### src/rtl/io_device_responder.sv
// io_device_responder: serves processor input/output requests on 4 switch/button/display channels.
// Latency: press accepted 2+DEBOUNCE_CYCLES after a clean edge, out_done after OUT_HOLD_CYCLES; backpressure: level four-phase handshakes, one request at a time.
module io_device_responder #(
  parameter int CHANNELS        = 4,
  parameter int DATA_W          = 32,
  parameter int DEBOUNCE_CYCLES = 16,
  parameter int OUT_HOLD_CYCLES = 4
) (
  input  logic                       clk,
  input  logic                       rst_n,
  input  logic                       in_req,
  input  logic [1:0]                 in_chan,
  output logic [DATA_W-1:0]          in_data,
  output logic                       in_ready,
  input  logic                       new_out,
  input  logic [1:0]                 out_chan,
  input  logic [DATA_W-1:0]          out_word,
  output logic                       out_done,
  input  logic [CHANNELS*DATA_W-1:0] sw,
  input  logic [CHANNELS-1:0]        enter_btn,
  output logic [CHANNELS*DATA_W-1:0] disp,
  output logic [CHANNELS-1:0]        disp_valid,
  output logic                       busy,
  output logic [2:0]                 state
);

  localparam int CNT_W  = $clog2(DEBOUNCE_CYCLES + 1);
  localparam int HOLD_W = $clog2(OUT_HOLD_CYCLES + 1);

  typedef enum logic [2:0] {
    IDLE         = 3'd0,
    WAIT_PRESS   = 3'd1,
    WAIT_RELEASE = 3'd2,
    IN_ACK       = 3'd3,
    OUT_HOLD     = 3'd4,
    OUT_ACK      = 3'd5
  } state_t;

  state_t                          cur_state, nxt_state;
  logic [CHANNELS-1:0]             sync1, sync2, db, db_nxt;
  logic [CHANNELS-1:0][CNT_W-1:0]  db_cnt, db_cnt_nxt;
  logic [1:0]                      chan;
  logic [HOLD_W-1:0]               hold_cnt;
  logic [DATA_W-1:0]               sw_sel;
  logic                            press_edge, db_sel;

  // A level change is accepted on the DEBOUNCE_CYCLES-th consecutive differing sample.
  always_comb begin
    for (int k = 0; k < CHANNELS; k++) begin
      db_nxt[k]     = db[k];
      db_cnt_nxt[k] = '0;
      if (sync2[k] != db[k]) begin
        if (db_cnt[k] == CNT_W'(DEBOUNCE_CYCLES - 1)) begin
          db_nxt[k] = sync2[k];
        end else begin
          db_cnt_nxt[k] = db_cnt[k] + 1'b1;
        end
      end
    end
  end

  always_ff @(posedge clk or negedge rst_n) begin
    if (!rst_n) begin
      sync1  <= '0;
      sync2  <= '0;
      db     <= '0;
      db_cnt <= '0;
    end else begin
      sync1  <= enter_btn;
      sync2  <= sync1;
      db     <= db_nxt;
      db_cnt <= db_cnt_nxt;
    end
  end

  // Edge taken from the level being accepted this cycle, so capture lands with the debounce update.
  assign press_edge = db_nxt[chan] & ~db[chan];
  assign db_sel     = db_nxt[chan];
  assign sw_sel     = sw[chan*DATA_W +: DATA_W];

  always_comb begin
    nxt_state = cur_state;
    case (cur_state)
      IDLE: begin
        if (new_out)     nxt_state = OUT_HOLD;
        else if (in_req) nxt_state = WAIT_PRESS;
      end
      WAIT_PRESS: begin
        if (!in_req)         nxt_state = IDLE;
        else if (press_edge) nxt_state = WAIT_RELEASE;
      end
      WAIT_RELEASE: if (!db_sel) nxt_state = IN_ACK;
      IN_ACK:       if (!in_req) nxt_state = IDLE;
      OUT_HOLD:     if (hold_cnt == HOLD_W'(OUT_HOLD_CYCLES - 1)) nxt_state = OUT_ACK;
      OUT_ACK:      if (!new_out) nxt_state = IDLE;
      default:      nxt_state = IDLE;
    endcase
  end

  always_ff @(posedge clk or negedge rst_n) begin
    if (!rst_n) begin
      cur_state  <= IDLE;
      chan       <= '0;
      hold_cnt   <= '0;
      in_data    <= '0;
      in_ready   <= 1'b0;
      out_done   <= 1'b0;
      disp       <= '0;
      disp_valid <= '0;
    end else begin
      cur_state <= nxt_state;
      in_ready  <= (nxt_state == IN_ACK);
      out_done  <= (nxt_state == OUT_ACK);
      if (cur_state == IDLE) begin
        hold_cnt <= '0;
        if (new_out) begin
          // Display is written on entry so it is visible in the first hold cycle.
          chan                               <= out_chan;
          disp[out_chan*DATA_W +: DATA_W]    <= out_word;
          disp_valid[out_chan]               <= 1'b1;
        end else if (in_req) begin
          chan <= in_chan;
        end
      end
      if (cur_state == OUT_HOLD) hold_cnt <= hold_cnt + 1'b1;
      if (cur_state == WAIT_PRESS && nxt_state == WAIT_RELEASE) in_data <= sw_sel;
    end
  end

  assign busy  = (cur_state != IDLE);
  assign state = cur_state;

endmodule

### config.mk
export PLATFORM = ihp-sg13g2
export DESIGN_NAME = io_device_responder
export DESIGN_NICKNAME = d
export VERILOG_FILES = /design/src/rtl/io_device_responder.sv
export SDC_FILE = /design/constraint.sdc
export NUM_CORES = 1
export LEC_CHECK = 0
export BUFFER_PORTS_ARGS = -buffer_cell sg13g2_buf_1
export CORE_AREA = 25 25 312 258
export DETAILED_ROUTE_END_ITERATION = 6
export DIE_AREA = 0 0 337 283
export GPL_ROUTABILITY_DRIVEN = 0
export GPL_TIMING_DRIVEN = 0
export SLEW_MARGIN = 20
export SYNTH_ARGS = -nofsm -noshare
export SYNTH_HDL_FRONTEND = slang
export SYNTH_SLANG_ARGS = --single-unit
### constraint.sdc
create_clock -name clk -period 4.3 [get_ports clk]
set_clock_uncertainty 0.1 [all_clocks]
set_input_delay 0.215 -clock clk [delete_from_list [all_inputs] [get_ports clk]]
set_output_delay 0.215 -clock clk [all_outputs]
set_load 0.01 [all_outputs]
### ihp-sg13g2_excerpts/config.mk
# Some lines of ihp-sg13g2/config.mk
# The design's config.mk overrides what is set with ?=.
export DONT_USE_CELLS += \
sg13g2_lgcp_1 \
sg13g2_sighold \
sg13g2_slgcp_1 \
sg13g2_dfrbp_2
export CORE_MARGIN ?= 17.5
export PLACE_DENSITY ?= 0.65
export MIN_ROUTING_LAYER    ?= Metal2
export MAX_ROUTING_LAYER    ?= Metal5
### ihp-sg13g2_excerpts/tech.lef
# Some lines of ihp-sg13g2/lef/sg13g2_tech.lef
LAYER Metal2
  TYPE ROUTING ;
  DIRECTION VERTICAL ;
  PITCH 0.48 ;
  WIDTH 0.20 ;
END Metal2
LAYER Metal3
  TYPE ROUTING ;
  DIRECTION HORIZONTAL ;
  PITCH 0.42 ;
  WIDTH 0.20 ;
END Metal3
LAYER Metal4
  TYPE ROUTING ;
  DIRECTION VERTICAL ;
  PITCH 0.48 ;
  WIDTH 0.20 ;
END Metal4
LAYER Metal5
  TYPE ROUTING ;
  DIRECTION HORIZONTAL ;
  PITCH 0.42 ;
  WIDTH 0.20 ;
END Metal5
# Some lines of ihp-sg13g2/lef/sg13g2_stdcell.lef
SITE CoreSite
  CLASS CORE ;
  SIZE 0.48 BY 3.78 ;
END CoreSite
### ihp-sg13g2_excerpts/setRC.tcl
# Some lines of ihp-sg13g2/setRC.tcl
# kohm/um and pF/um, for estimates until the routed wires are extracted.
set_layer_rc -layer Metal2 -resistance 2.53519E-03 -capacitance 1.69121E-04
set_layer_rc -layer Metal3 -resistance 1.54329E-03 -capacitance 1.82832E-04
set_layer_rc -layer Metal4 -resistance 6.31424E-04 -capacitance 1.66454E-04
set_layer_rc -layer Metal5 -resistance 6.84051E-04 -capacitance 8.57431E-05
set_wire_rc -signal -resistance 2.07259E-03 -capacitance 1.73072E-04
set_wire_rc -clock -resistance 2.48603E-03 -capacitance 1.44812E-04
### ihp-sg13g2_excerpts/cells.lib
/* Parts of the Liberty data used for synthesis and timing (excerpt, values as in the source). It
   holds, for a selection of cell families, the type with the most total area after synthesis (run
   1). It also covers part of the worst setup path after synthesis (run 1). Some of that path's arcs
   have their delay table, with only the index points near the path's slews and loads. Where several
   tables fit an arc's edges, the slowest sets its delay; tables that set no delay on this path are
   left out. The other tables are samples, cut to their first index points. Everything else is left
   out. */
/* ihp-sg13g2/lib/sg13g2_stdcell_typ_1p20V_25C.lib */
library (sg13g2_stdcell_typ_1p20V_25C) {
  delay_model : table_lookup;
  capacitive_load_unit (1,pf);
  leakage_power_unit : "1pW";
  time_unit : "1ns";
  voltage_unit : "1V";
  nom_temperature : 25;
  nom_voltage : 1.2;
  operating_conditions (sg13g2_stdcell_typ_1p20V_25C) {
    process : 1;
    temperature : 25;
    voltage : 1.2;
  }
  lu_table_template (TIMING_DELAY_7x7ds1) {
    variable_1 : input_net_transition;
    variable_2 : total_output_net_capacitance;
  }
  power_lut_template (passive_POWER_7x1ds1) {
    variable_1 : input_transition_time;
  }
  cell (sg13g2_buf_16) {
    area : 45.36;
    pin (X) {
      direction : "output";
      function : "A";
      timing () {
        related_pin : "A";
        timing_sense : positive_unate;
        timing_type : combinational;
        cell_fall (TIMING_DELAY_7x7ds1) {
          index_1 ("0.0186, 0.0966");
          index_2 ("0.001, 0.3744");
          values ( \
            "0.0631229, 0.12956", \
            "0.100157, 0.167888" \
          );
        }
      }
    }
    pin (A) {
      direction : "input";
      capacitance : 0.0170499;
    }
  }
  cell (sg13g2_buf_8) {
    area : 23.5872;
    cell_leakage_power : 692.69;
    pin (X) {
      direction : "output";
      function : "A";
    }
    pin (A) {
      direction : "input";
      capacitance : 0.00856578;
    }
  }
  cell (sg13g2_dfrbpq_1) {
    area : 48.9888;
    cell_leakage_power : 510.516;
    pin (Q) {
      direction : "output";
      function : "IQ";
      timing () {
        related_pin : "CLK";
        timing_sense : non_unate;
        timing_type : rising_edge;
        cell_rise (TIMING_DELAY_7x7ds1) {
          index_1 ("0.0186, 0.0966");
          index_2 ("0.001, 0.0234, 0.039");
          values ( \
            "0.156312, 0.221556, 0.264872", \
            "0.193883, 0.259702, 0.303134" \
          );
        }
      }
    }
    pin (CLK) {
      direction : "input";
      capacitance : 0.00276968;
      internal_power () {
        rise_power (passive_POWER_7x1ds1) {
          index_1 ("0.0186, 0.0966");
          values ( \
            "0.0110468, 0.0106605" \
          );
        }
      }
    }
    pin (D) {
      direction : "input";
      capacitance : 0.00141962;
    }
    pin (RESET_B) {
      direction : "input";
      capacitance : 0.00508666;
    }
    ff (IQ,IQN) {
      clear : "RESET_B'";
      clocked_on : "CLK";
      next_state : "D";
    }
  }
  cell (sg13g2_mux2_1) {
    area : 18.144;
    cell_leakage_power : 246.339;
    pin (X) {
      direction : "output";
      function : "(!S*A0)+(S*A1)";
      timing () {
        related_pin : "S";
        timing_sense : negative_unate;
        timing_type : combinational;
        when : "(A0 * !A1)";
        cell_rise (TIMING_DELAY_7x7ds1) {
          index_1 ("0.0186, 0.0966");
          index_2 ("0.001, 0.0234");
          values ( \
            "0.115562, 0.184804", \
            "0.148863, 0.218209" \
          );
        }
      }
    }
    pin (A0) {
      direction : "input";
      capacitance : 0.00278055;
    }
    pin (A1) {
      direction : "input";
      capacitance : 0.00288461;
    }
    pin (S) {
      direction : "input";
      capacitance : 0.00505031;
    }
  }
  cell (sg13g2_nand3b_1) {
    area : 12.7008;
    pin (Y) {
      direction : "output";
      function : "!(!A_N*B*C)";
      timing () {
        related_pin : "B";
        timing_sense : negative_unate;
        timing_type : combinational;
        cell_fall (TIMING_DELAY_7x7ds1) {
          index_1 ("0.0966, 0.174");
          index_2 ("0.001, 0.0234");
          values ( \
            "0.0810279, 0.225939", \
            "0.0980159, 0.25704" \
          );
        }
      }
    }
    pin (A_N) {
      direction : "input";
      capacitance : 0.00222256;
    }
    pin (B) {
      direction : "input";
      capacitance : 0.00297309;
    }
    pin (C) {
      direction : "input";
      capacitance : 0.00298984;
    }
  }
  cell (sg13g2_nor2_1) {
    area : 7.2576;
    cell_leakage_power : 82.9235;
    pin (Y) {
      direction : "output";
      function : "!(A+B)";
    }
    pin (A) {
      direction : "input";
      capacitance : 0.00304068;
    }
    pin (B) {
      direction : "input";
      capacitance : 0.00291906;
    }
  }
  cell (sg13g2_nor4_2) {
    area : 21.7728;
    pin (Y) {
      direction : "output";
      function : "!(A+B+C+D)";
      timing () {
        related_pin : "B";
        timing_sense : negative_unate;
        timing_type : combinational;
        cell_rise (TIMING_DELAY_7x7ds1) {
          index_1 ("0.0186, 0.0966");
          index_2 ("0.001, 0.0468");
          values ( \
            "0.106402, 0.381209", \
            "0.131772, 0.407908" \
          );
        }
      }
    }
    pin (A) {
      direction : "input";
      capacitance : 0.00575888;
    }
    pin (B) {
      direction : "input";
      capacitance : 0.00571716;
    }
    pin (C) {
      direction : "input";
      capacitance : 0.00567206;
    }
    pin (D) {
      direction : "input";
      capacitance : 0.00553397;
    }
  }
}
# The excerpt's cells in the synthesized netlist (run 1)
[synth_cell_usage] cell_type="dfrbpq_1" count=206 total_area_um2=10091.7
[synth_cell_usage] cell_type="mux2_1" count=168 total_area_um2=3048.2
[synth_cell_usage] cell_type="buf_8" count=17 total_area_um2=401.0
[synth_cell_usage] cell_type="nor2_1" count=28 total_area_um2=203.2
[synth_cell_usage] cell_type="buf_16" count=4 total_area_um2=181.4
[synth_cell_usage] cell_type="nor4_2" count=1 total_area_um2=21.8
[synth_cell_usage] cell_type="nand3b_1" count=1 total_area_um2=12.7
[synth_cell_usage] cell_type="other types (22)" count=145 total_area_um2=2380.2
[synth_cell_usage] cell_type="total" count=570 total_area_um2=16340.2

# Slew, load and delay along the worst setup path after synthesis (run 1)
# OpenSTA, ideal clock, no wires.
[synth_path_start] kind="flip-flop to flip-flop" launch_clk_at_ns=0.0000
[synth_path_arcs] cell_type="dfrbpq_1" pins="CLK to Q" edge_in_out="rise to rise" input_transition_ns=0.0000 load_pF=0.0144 arc_delay_ns=0.1864 out_arrival_ns=0.1864
[synth_path_arcs] cell_type="nand4_1" pins="B to Y" edge_in_out="rise to fall" input_transition_ns=0.0687 load_pF=0.0054 arc_delay_ns=0.1235 out_arrival_ns=0.3098
[synth_path_arcs] cell_type="nor2_1" pins="B to Y" edge_in_out="fall to rise" input_transition_ns=0.1041 load_pF=0.0102 arc_delay_ns=0.1198 out_arrival_ns=0.4296
[synth_path_arcs] cell_type="mux2_1" pins="S to X" edge_in_out="rise to fall" input_transition_ns=0.1131 load_pF=0.0057 arc_delay_ns=0.1905 out_arrival_ns=0.6201
[synth_path_arcs] cell_type="nor4_2" pins="B to Y" edge_in_out="fall to rise" input_transition_ns=0.0430 load_pF=0.0116 arc_delay_ns=0.1781 out_arrival_ns=0.7982
[synth_path_arcs] cell_type="nand3b_1" pins="B to Y" edge_in_out="rise to fall" input_transition_ns=0.1595 load_pF=0.0036 arc_delay_ns=0.1126 out_arrival_ns=0.9108
[synth_path_arcs] cell_type="buf_4" pins="A to X" edge_in_out="fall to fall" input_transition_ns=0.0727 load_pF=0.0653 arc_delay_ns=0.1334 out_arrival_ns=1.0442
[synth_path_arcs] cell_type="buf_16" pins="A to X" edge_in_out="fall to fall" input_transition_ns=0.0640 load_pF=0.0500 arc_delay_ns=0.0935 out_arrival_ns=1.1378
[synth_path_arcs] cell_type="mux2_1" pins="S to X" edge_in_out="fall to rise" input_transition_ns=0.0267 load_pF=0.0014 arc_delay_ns=0.1203 out_arrival_ns=1.2581
[synth_path_end] arrival_ns=1.2581 required_ns=4.0818 slack_ns=2.8237

==> metrics.csv, run 1 <==
stage,metric,value,unit
timing,rsz0062_at_grt,false,
pwr,sw_frac_of_total,0.220,
setup_path,start_kind,flop,
floorplanning,die_h,283,um
pwr,clock_power_share,0.241,
global_route,antenna_found_initial,2,
pwr,p_total,7.05,mW
clock_tree,h-tree-depth,2,
pwr,p_int,5.50,mW
synthesis,ys_seq_area_frac,0.618,
placed_design,io_buffers,341,
run,drv_cap,0,
synthesis,yosysUniqueCellTypes,29,
pwr,p_leak,2980,nW
drt,drtAntennaViolNets,0,
outcome,status,completed,
clock_tree,clockBufferDepth,3,
timing,clock.fmax,464,MHz
drt,drtIter0Drc,201,
clock_tree,clkTransAtPathRegs,0.03,ns
setup_path,cp.required,4.33,ns
drt,firstDrtPassIters,4,
synthesis,avgSynthCellArea,28.7,sq um
placed_design,hpwl,38100,um
drt,vias,6176,
clock_tree,cts_num_sinks,206,
timing,setup_ws,2.15,ns
synthesis,synth_top_area_frac,0.618,
pwr,p_comb_frac,0.225,
timing,finalCritPeriodShare,0.501,
clock_tree,cts_tree,done,
final_layout,final_util,0.315,
drt,metal4_length,618,um
setup_path,crit_path_start,chan[0],
timing,finalCriticalPeriod,2.15,ns
clock_tree,numCtsBuffers,31,
synthesis,synth.area.top_cells,"dfrbpq_1, mux2_1, mux4_1, buf_8, nor2_1",
pwr,power_density,339,nW/um^2
synthesis,syn_inst,570,
timing,drv_fanout,0,
final_layout,design_area,20800,sq um
setup_path,critPathArrivalTime,2.18,ns
drt,totalWireLength,45400,um
drt,wl_metal2,22000,um
pwr,peakVddDrop,4.17,mV
setup_path,path_class,reg -> reg,
synthesis,ys_seq_elements,206,
pwr,p_switching,1.55,mW
final_layout,nets,1180,
drt,vias_per_cell,6.11,
clock_tree,cts-root-buf,buf_16,
placed_design,dpl_cell_area,19300,sq um
pwr,seq_power_share,0.534,
global_route,overflow,0,
min_path,hold_path.class,in -> reg,
synthesis,yosys.area.top_type,dfrbpq_1,
placed_design,pre_cts_ws,2.12,ns
synthesis,synth_nets,742,
floorplanning,core,66100,sq um
synthesis,netlist_area,16300,sq um
drt,wl_per_cell,44.9,um
global_route,track_usage,0.0601,
setup_path,r2r_start,chan[0],
global_route,grt_pass1_wl,62600,um
clock_tree,clk_latency,0.25,ns
timing,setup_viol,0,
min_path,min_from,out_word[19],
global_route,grt_pass1_vias,7003,
timing,max_slew_margin,0.835,
drt,wl_metal3,22700,um
timing,maxSlewViolCount,0,
floorplanning,fp-row-count,61,
drt,drcViolationCount,0,
global_route,grt_max_degree,9,
floorplanning,ios,342,
final_layout,drive_gt1_frac,0.0644,
clock_tree,postCtsSetupBuffers,0,
floorplanning,initial_core_util,0.247,
setup_path,path_max_fanout,8,
synthesis,yosys_warnings,1,
final_layout,area_delta_synth_final,27.4,%
floorplanning,fp.dieW,337,um
floorplanning,taps,0,
setup_path,critPathCaptureType,flop,
timing,finalHoldViolations,0,
timing,tns,0,ns
floorplanning,dieArea,95400,sq um
timing,tightestPinTransition,0.414,ns
## final timing paths
kind	slack [ns]	end	cells after the start
max	2.15	in_data[22]	11
min	0.09	disp[83]	2
max reg2reg	2.15	in_data[22]	11
min reg2reg	0.09	sync2[2]	0
max in group asynchronous	2.77	disp[41]	6
min in group asynchronous	0.35	disp[69]	2
## power groups by stage
stage               Clock (mW)  Combinational, mW  Sequential (mW)
floorplan                    0              0.765             3.88
global placement             0               1.57             3.82
detailed placement           0               1.61             3.78
CTS                       1.72               1.62             3.77
global route              1.79               1.72             3.82
finish                    1.70               1.59             3.77
## Yosys cell counts
| cell type | number |
|---|---|
| a21o_1 | 1 |
| a21oi_1 | 3 |
| a221oi_1 | 2 |
| a22oi_1 | 7 |
| and2_1 | 7 |
| and3_1 | 1 |
| buf_1 | 7 |
| buf_16 | 4 |
| buf_4 | 7 |
| buf_8 | 17 |
| dfrbpq_1 | 206 |
| inv_1 | 9 |
| mux2_1 | 168 |
| mux4_1 | 33 |
| nand2_1 | 9 |
| nand2b_1 | 7 |
| nand3_1 | 8 |
| nand3b_1 | 1 |
| nand4_1 | 4 |
| nor2_1 | 28 |
| nor2_2 | 2 |
| nor2b_1 | 6 |
| nor3_1 | 5 |
| nor4_1 | 1 |
| nor4_2 | 1 |
| o21ai_1 | 7 |
| or2_1 | 3 |
| xnor2_1 | 8 |
| xor2_1 | 8 |
## layout by cell type, fill, tap and decap left out, types with 8 or more instances in the layout
cell | synthesis | routed
buf_1 | 7 | 408
dfrbpq_1 | 206 | 206
mux2_1 | 168 | 168
buf_16 | 4 | 37
mux4_1 | 33 | 33
nor2_1 | 28 | 28
buf_8 | 17 | 17
inv_1 | 9 | 9
nand2_1 | 9 | 9
xnor2_1 | 8 | 8
nand3_1 | 8 | 8
xor2_1 | 8 | 8
## per-stage QoR
step / hold WS, ns / std cells
floorplan: 0.0836 / 570
global placement: 0.0869 / 911
detailed placement: 0.0856 / 971
CTS: 0.0622 / 1009
global route: 0.0764 / 1009
finish: 0.0916 / 1010
## repair_timing
item,4_1_cts,5_1_grt
hold buffers,4,0
resized for setup,0,0
hold endpoints to repair,4,0
## registers in the layout, summed over array words and instances, names as in the netlist
name,flops
hold_cnt,3
db_cnt,20
disp,128
sync2,4
out_done,1
state,3
sync1,4
in_ready,1
disp_valid,4
chan,2
db,4
in_data,32
## cells by family after synthesis
logic type,Yosys count,synth area share
mux,201,0.263
flops,206,0.618
xor+xnor,16,0.0142
compound gates,20,0.0128
simple gates,83,0.0440
buf+inv,44,0.0480
## layout make-up
type | count | area [sq um]
clock inverters | 1 | 7.26
clock buffers | 33 | 1500
repair buffers | 405 | 2980
inverters | 9 | 49.0
multi-input cells | 320 | 5460
plain buffers | 35 | 735
fillers | 4189 | 45200
diodes | 1 | 5.44
flip-flops and latches | 206 | 10100
## routing by layer
layer | GRT usage | vias to the layer above | share of wire
Metal5 | 0 | - | 0.00031
Metal3 | 0.109 | 82 | 0.50
Metal4 | 0.000755 | 2 | 0.014
Metal2 | 0.133 | 2943 | 0.49
Metal1 | - | 3149 | -
## worst max-delay path: stages, from the launching register on
cell and delay [ns]:
dfrbpq_1 0.19, buf_8 0.09, buf_16 0.07, buf_1 0.29
nor3_1 0.12, mux2_1 0.15, nor4_2 0.23, nand3b_1 0.14
buf_4 0.16, buf_16 0.10, buf_1 0.21, mux2_1 0.19
(Power assumes the default switching activity.)
==> inputs of run 2 (changes only) <==
clock period = 1.9 ns   (was 4.3 ns; I/O delays follow)
==> run 2 against run 1 <==
  * Fmax rose by 21%
  * Clock power rose by 130%
  * Hold slack worse by 0.070 ns
  * Critical path depth fell by 2
  * Setup slack got worse by 2.0 ns
  * Sequential cell count is the same
  * Critical endpoint is now in_data[13]
==> metrics.csv, run 2 (synthesis results as in run 1) <==
stage,metric,value,unit,change
outcome,status,completed,,
global_route,grt_pass1_wl,63700,um,+1.7%
setup_path,path_max_fanout,8,,unchanged
global_route,use_metal3,0.110,,+0.000747
clock_tree,cts-root-buf,buf_16,,
clock_tree,cts_tree,done,,
drt,firstDrtPassIters,4,,unchanged
timing,whs,0.0219,ns,-0.0698 ns
setup_path,path_class,reg -> reg,,
global_route,track_usage,0.0610,,+0.000823
final_layout,register_area,10100,sq um,unchanged
floorplanning,taps,0,,unchanged
timing,finalCritPeriodShare,0.941,,+0.440
final_layout,largestRegisters,"disp: 128 flops, in_data: 32 flops, db_cnt: 20 flops",,
timing,finalHoldViolations,0,,unchanged
final_layout,area_delta_synth_final,30.6,%,
setup_path,start_kind,flop,,
final_layout,largest_register_ffs,128,,unchanged
final_layout,drive_gt1_frac,0.0722,,+0.00776
clock_tree,clockBufferDepth,3,,unchanged
global_route,antenna_found_initial,2,,unchanged
setup_path,critPathCaptureType,flop,,
pwr,p_total,16.0,mW,+130%
global_route,grt_busiest_layer,Metal2,,
pwr,p_leak,2960,nW,-0.65%
final_layout,layout_commonest_cell,buf_1,,
placed_design,io_buffers,341,,unchanged
drt,drtAntennaViolNets,0,,unchanged
clock_tree,clk_latency,0.25,ns,about the same
placed_design,hpwl,38100,um,unchanged
setup_path,cpMostUsedCell,mux2_1,,
drt,drcViolationCount,0,,unchanged
setup_path,cp.required,1.93,ns,-2.40 ns
floorplanning,fp-row-count,61,,unchanged
global_route,grt_use_metal2,0.135,,+0.00275
setup_path,crit_slowest_cell,dfrbpq_1,,
final_layout,multiInputGateArea,5470,sq um,+0.13%
timing,max_slew_margin,0.833,,-0.00166
timing,setup_viol,0,,unchanged
pwr,power_density,751,nW/um^2,+120%
final_layout,nets,1210,,+2.5%
timing,drv_fanout,0,,unchanged
drt,vias_per_cell,6.07,,-0.79%
timing,maxSlewViolCount,0,,unchanged
setup_path,path_cells,nand4_1 -> nor2_2 -> mux2_1 -> nor4_2 -> nand3b_1 -> buf_8 -> buf_16 -> buf_2 -> mux2_1,,
clock_tree,h-tree-depth,2,,unchanged
timing,rsz0062_at_grt,false,,
clock_tree,numCtsBuffers,31,,unchanged
setup_path,path_buf_inv,3,,-3
min_path,hold_path.class,in -> reg,,
drt,vias,6309,,+2.2%
setup_path,crit_family,simple AND/OR/NAND/NOR gates,,
final_layout,regMostFlops,disp,,
pwr,peakVddDrop,10.6,mV,+150%
floorplanning,core,66100,sq um,unchanged
clock_tree,clkTransAtPathRegs,0.02,ns,about the same
global_route,grt_pass1_vias,7150,,+2.1%
global_route,grt_max_degree,9,,unchanged
drt,totalWireLength,45900,um,+1.2%
floorplanning,dieArea,95400,sq um,unchanged
floorplanning,initial_core_util,0.247,,unchanged
floorplanning,die_h,283,um,unchanged
final_layout,fill_cells,4144,,-1.1%
clock_tree,cts_num_sinks,206,,unchanged
global_route,metal4_usage,0.000755,,unchanged
setup_path,critPathMaxStageDelay,0.23,ns,-0.06 ns
timing,clock.fmax,559,MHz,+21%
drt,wl_per_cell,44.1,um,-1.7%
floorplanning,ios,342,,unchanged
run,drv_cap,0,,unchanged
final_layout,final_cell_mix,"buf_1, dfrbpq_1, mux2_1, buf_16, mux4_1",,
timing,finalCriticalPeriod,1.79,ns,-0.367 ns
drt,drtIter0Drc,207,,+3.0%
timing,tightestPinTransition,0.418,ns,+0.00416 ns
setup_path,critPathArrivalTime,1.82,ns,-0.36 ns
floorplanning,fp.dieW,337,um,unchanged
global_route,overflow,0,,unchanged
run 2: cell count changes in the layout (fill, tap and decap cells not counted):
cell / previous run / this run
dlygate4sd3_1: 4 / 32
buf_1: 408 / 402
buf_2: 0 / 6
nor2_1: 28 / 26
nor2_2: 2 / 4
buf_4: 7 / 8
buf_8: 17 / 18
run 2: what timing repair did:
item	CTS	global route
hold endpoints to repair	114	0
resized for setup	4	9
setup endpoints to repair	28	47
hold buffers	32	0
pin swaps	1	2
setup buffers	1	1
run 2: metrics by stage:
stage,area [sq um],utilization,setup slack (ns),setup TNS (ns),cells
floorplan,16300,-,0.424,0,570
detailed placement,19300,0.291,-0.277,-5.73,971
global route,21300,0.323,0.00152,0,1039
CTS,21300,0.322,0.00668,0,1038
finish,21300,0.323,0.112,0,1040
global placement,18800,0.285,-3.60,-696.15,911
run 2: worst paths after layout:
path                              start     endpoint  slack, ns  cells past startpoint
min in group asynchronous         rst_n     disp[69]       0.21                      2
min                        out_word[21]     disp[85]       0.02                      2
max                          db_cnt[15]  in_data[13]       0.11                      9
max in group asynchronous         rst_n     disp[41]       0.51                      6
min reg2reg                    sync1[2]     sync2[2]       0.09                      0
max reg2reg                  db_cnt[15]  in_data[13]       0.11                      9
run 2: cell type report:
type / count / area share
sequential: 206 / 0.473
timing repair buffer: 435 / 0.163
buffer: 35 / 0.0349
clock inverter: 1 / 0.000340
inverter: 9 / 0.00230
multi-input combinational: 320 / 0.256
clock buffer: 33 / 0.0701
antenna: 1 / 0.000255
run 2: power breakdown:
group,switching [mW],internal (mW)
registers,0.504,8.03
clock network,1.32,2.53
logic,1.72,1.93
total,3.54,12.5
run 2: metal layers:
layer	share of wire	routed length (um)
Metal5	0.00030	14
Metal4	0.010	476
Metal3	0.50	22800
Metal2	0.49	22600
==> inputs of run 3 (changes only) <==
BUFFER_PORTS_ARGS = not set   (was -buffer_cell sg13g2_buf_1)
DONT_BUFFER_PORTS = 1   (was not set)
==> run 3 against run 2 <==
  * The flow now finishes with violations (negative hold slack)
  * Combinational power is 42% lower
  * Critical path type unchanged
  * Utilization decreased by 3.6 points
  * Fmax is 1.9% lower
  * Routed wire length is 8.7% lower
  * Register-to-register slack got worse by 0.03 ns
  * Total power down 4.8%
  * Clock-buffer cell count unchanged
==> metrics.csv, run 3 (synthesis results as in run 1) <==
stage,metric,value,unit,change
final_layout,final_cells,697,,-33%
global_route,grt_max_degree,179,,+170
clock_tree,cts_num_sinks,206,,unchanged
run,drv_cap,0,,unchanged
timing,setup_viol,0,,unchanged
placed_design,io_buffers,0,,-100%
setup_path,path_cells,nand4_1 -> buf_2 -> buf_1 -> buf_1 -> buf_1 -> buf_1 -> buf_1 -> buf_1 -> buf_1 -> buf_1 -> buf_1 -> buf_1 -> buf_1 -> buf_1 -> buf_1 -> buf_1 -> buf_1 -> buf_1 -> buf_1 -> and2_1,,
drt,vias,5014,,-21%
timing,whs,-0.100,ns,-0.122 ns
final_layout,diodes,0,,-1
drt,vias_per_cell,7.19,,+19%
global_route,overflow,0,,unchanged
drt,drtIter0Drc,205,,-0.97%
placed_design,hpwl,32600,um,-15%
setup_path,crit_family,buffers and inverters,,
final_layout,design_area,19000,sq um,-11%
clock_tree,cts_tree,done,,
clock_tree,cts-root-buf,buf_16,,
timing,tns,0,ns,unchanged
floorplanning,fp.dieW,337,um,unchanged
final_layout,largest_register_ffs,128,,unchanged
pwr,p_total,15.3,mW,-4.8%
placed_design,place_inst,590,,-39%
floorplanning,fp-row-count,61,,unchanged
outcome,status,finished with violations,,
pwr,p_leak,3120,nW,+5.2%
final_layout,drive_gt1_frac,0.123,,+0.0512
pwr,peakVddDrop,7.81,mV,-26%
floorplanning,initial_core_util,0.247,,unchanged
floorplanning,dieArea,95400,sq um,unchanged
setup_path,crit_slowest_cell,dfrbpq_1,,
drt,drcViolationCount,0,,unchanged
timing,finalCritPeriodShare,0.959,,+0.0178
clock_tree,clockBufferDepth,3,,unchanged
setup_path,path_class,reg -> reg,,
min_path,hold_path.class,in -> async,,
placed_design,dpl_cell_area,16500,sq um,-14%
timing,max_slew_margin,0.829,,-0.00442
drt,drtAntennaViolNets,0,,unchanged
drt,firstDrtPassIters,4,,unchanged
final_layout,final_util,0.287,,-0.0357
setup_path,path_max_fanout,5,,-3
setup_path,start_kind,flop,,
drt,totalWireLength,41900,um,-8.7%
setup_path,cp.required,1.93,ns,about the same
setup_path,critPathMaxStageDelay,0.23,ns,about the same
final_layout,final_cell_mix,"dfrbpq_1, mux2_1, dlygate4sd3_1, buf_1, buf_16",,
final_layout,regMostFlops,disp,,
timing,finalCriticalPeriod,1.82,ns,+0.0338 ns
global_route,grt_pass1_vias,5473,,-23%
timing,maxSlewViolCount,0,,unchanged
setup_path,path_buf_inv,18,,+15
global_route,grt_pass1_wl,55400,um,-13%
setup_path,critPathCaptureType,flop,,
final_layout,layout_commonest_cell,dfrbpq_1,,
timing,clock.fmax,549,MHz,-1.9%
final_layout,fill_cells,4107,,-0.89%
timing,finalHoldViolations,129,,+129
drt,wl_per_cell,60.1,um,+36%
clock_tree,clkTransAtPathRegs,0.03,ns,about the same
final_layout,area_delta_synth_final,16.2,%,
floorplanning,die_h,283,um,unchanged
timing,tightestPinTransition,0.429,ns,+0.0111 ns
floorplanning,taps,0,,unchanged
pwr,power_density,804,nW/um^2,+7.0%
floorplanning,ios,342,,unchanged
global_route,antenna_found_initial,3,,+1
final_layout,nets,868,,-28%
setup_path,critPathArrivalTime,1.85,ns,+0.03 ns
setup_path,cpMostUsedCell,buf_1,,
clock_tree,numCtsBuffers,31,,unchanged
final_layout,largestRegisters,"disp: 128 flops, in_data: 32 flops, db_cnt: 20 flops",,
floorplanning,core,66100,sq um,unchanged
timing,drv_fanout,0,,unchanged
global_route,track_usage,0.0544,,-0.00655
clock_tree,clk_latency,0.25,ns,about the same
outcome,failed_checks,negative hold slack,,
clock_tree,h-tree-depth,2,,unchanged
[run 3: cell count changes in the layout (fill, tap and decap cells not counted)]
cell / delta
antennanp: -1
buf_4: +2
buf_1: -364
buf_2: +9
dlygate4sd3_1: +11
[run 3: worst paths after layout]
check | depth (start not counted) | startpoint | to | slack [ns]
worst min-delay path | 0 | rst_n | disp[61] | -0.10
max in group asynchronous | 4 | rst_n | disp[29] | 0.71
worst max register to register | 20 | db_cnt[0] | db_cnt[4] | 0.08
worst max-delay path | 20 | db_cnt[0] | db_cnt[4] | 0.08
min in group clk | 2 | sw[56] | in_data[24] | 0.02
worst min register to register | 0 | sync1[2] | sync2[2] | 0.09
[run 3: cell type report]
cell class	instances	area, sq um	share of cell area
Clock buffer	33	1500	0.0789
Timing Repair Buffer	93	1120	0.0591
Inverter	9	49.0	0.00258
Sequential cell	206	10100	0.532
Clock inverter	1	7.26	0.000382
Multi-Input combinational cell	320	5470	0.288
Buffer	35	744	0.0392
[run 3: metrics by stage]
stage	worst slack (ns)	hold slack [ns]
after floorplan	0.424	0.0272
after detailed placement	-0.277	0.0275
after global placement	0.169	0.0276
after CTS	0.00272	0.000902
after global routing	-0.0466	0.00319
final	0.0787	-0.100
[run 3: power breakdown]
part | switching, mW | internal [mW]
combinational | 0.677 | 1.45
sequential | 1.26 | 8.04
clock | 1.30 | 2.53
[run 3: per-layer routing]
metal	track usage	vias to the layer above	share of wire	wire length (um)
Metal5	0	-	0.0012	50
Metal1	-	2507	-	-
Metal2	0.119	2450	0.49	20500
Metal3	0.100	51	0.50	21100
Metal4	0	6	0.0060	250
[run 3: repair_timing]
item / 4_1_cts / 5_1_grt
setup endpoints to repair: 45 / 78
pin swaps: 1 / 2
setup buffers: 1 / 20
hold buffers: 43 / 0
endpoints found under the hold margin: 168 / 0
resized for setup: 9 / 16
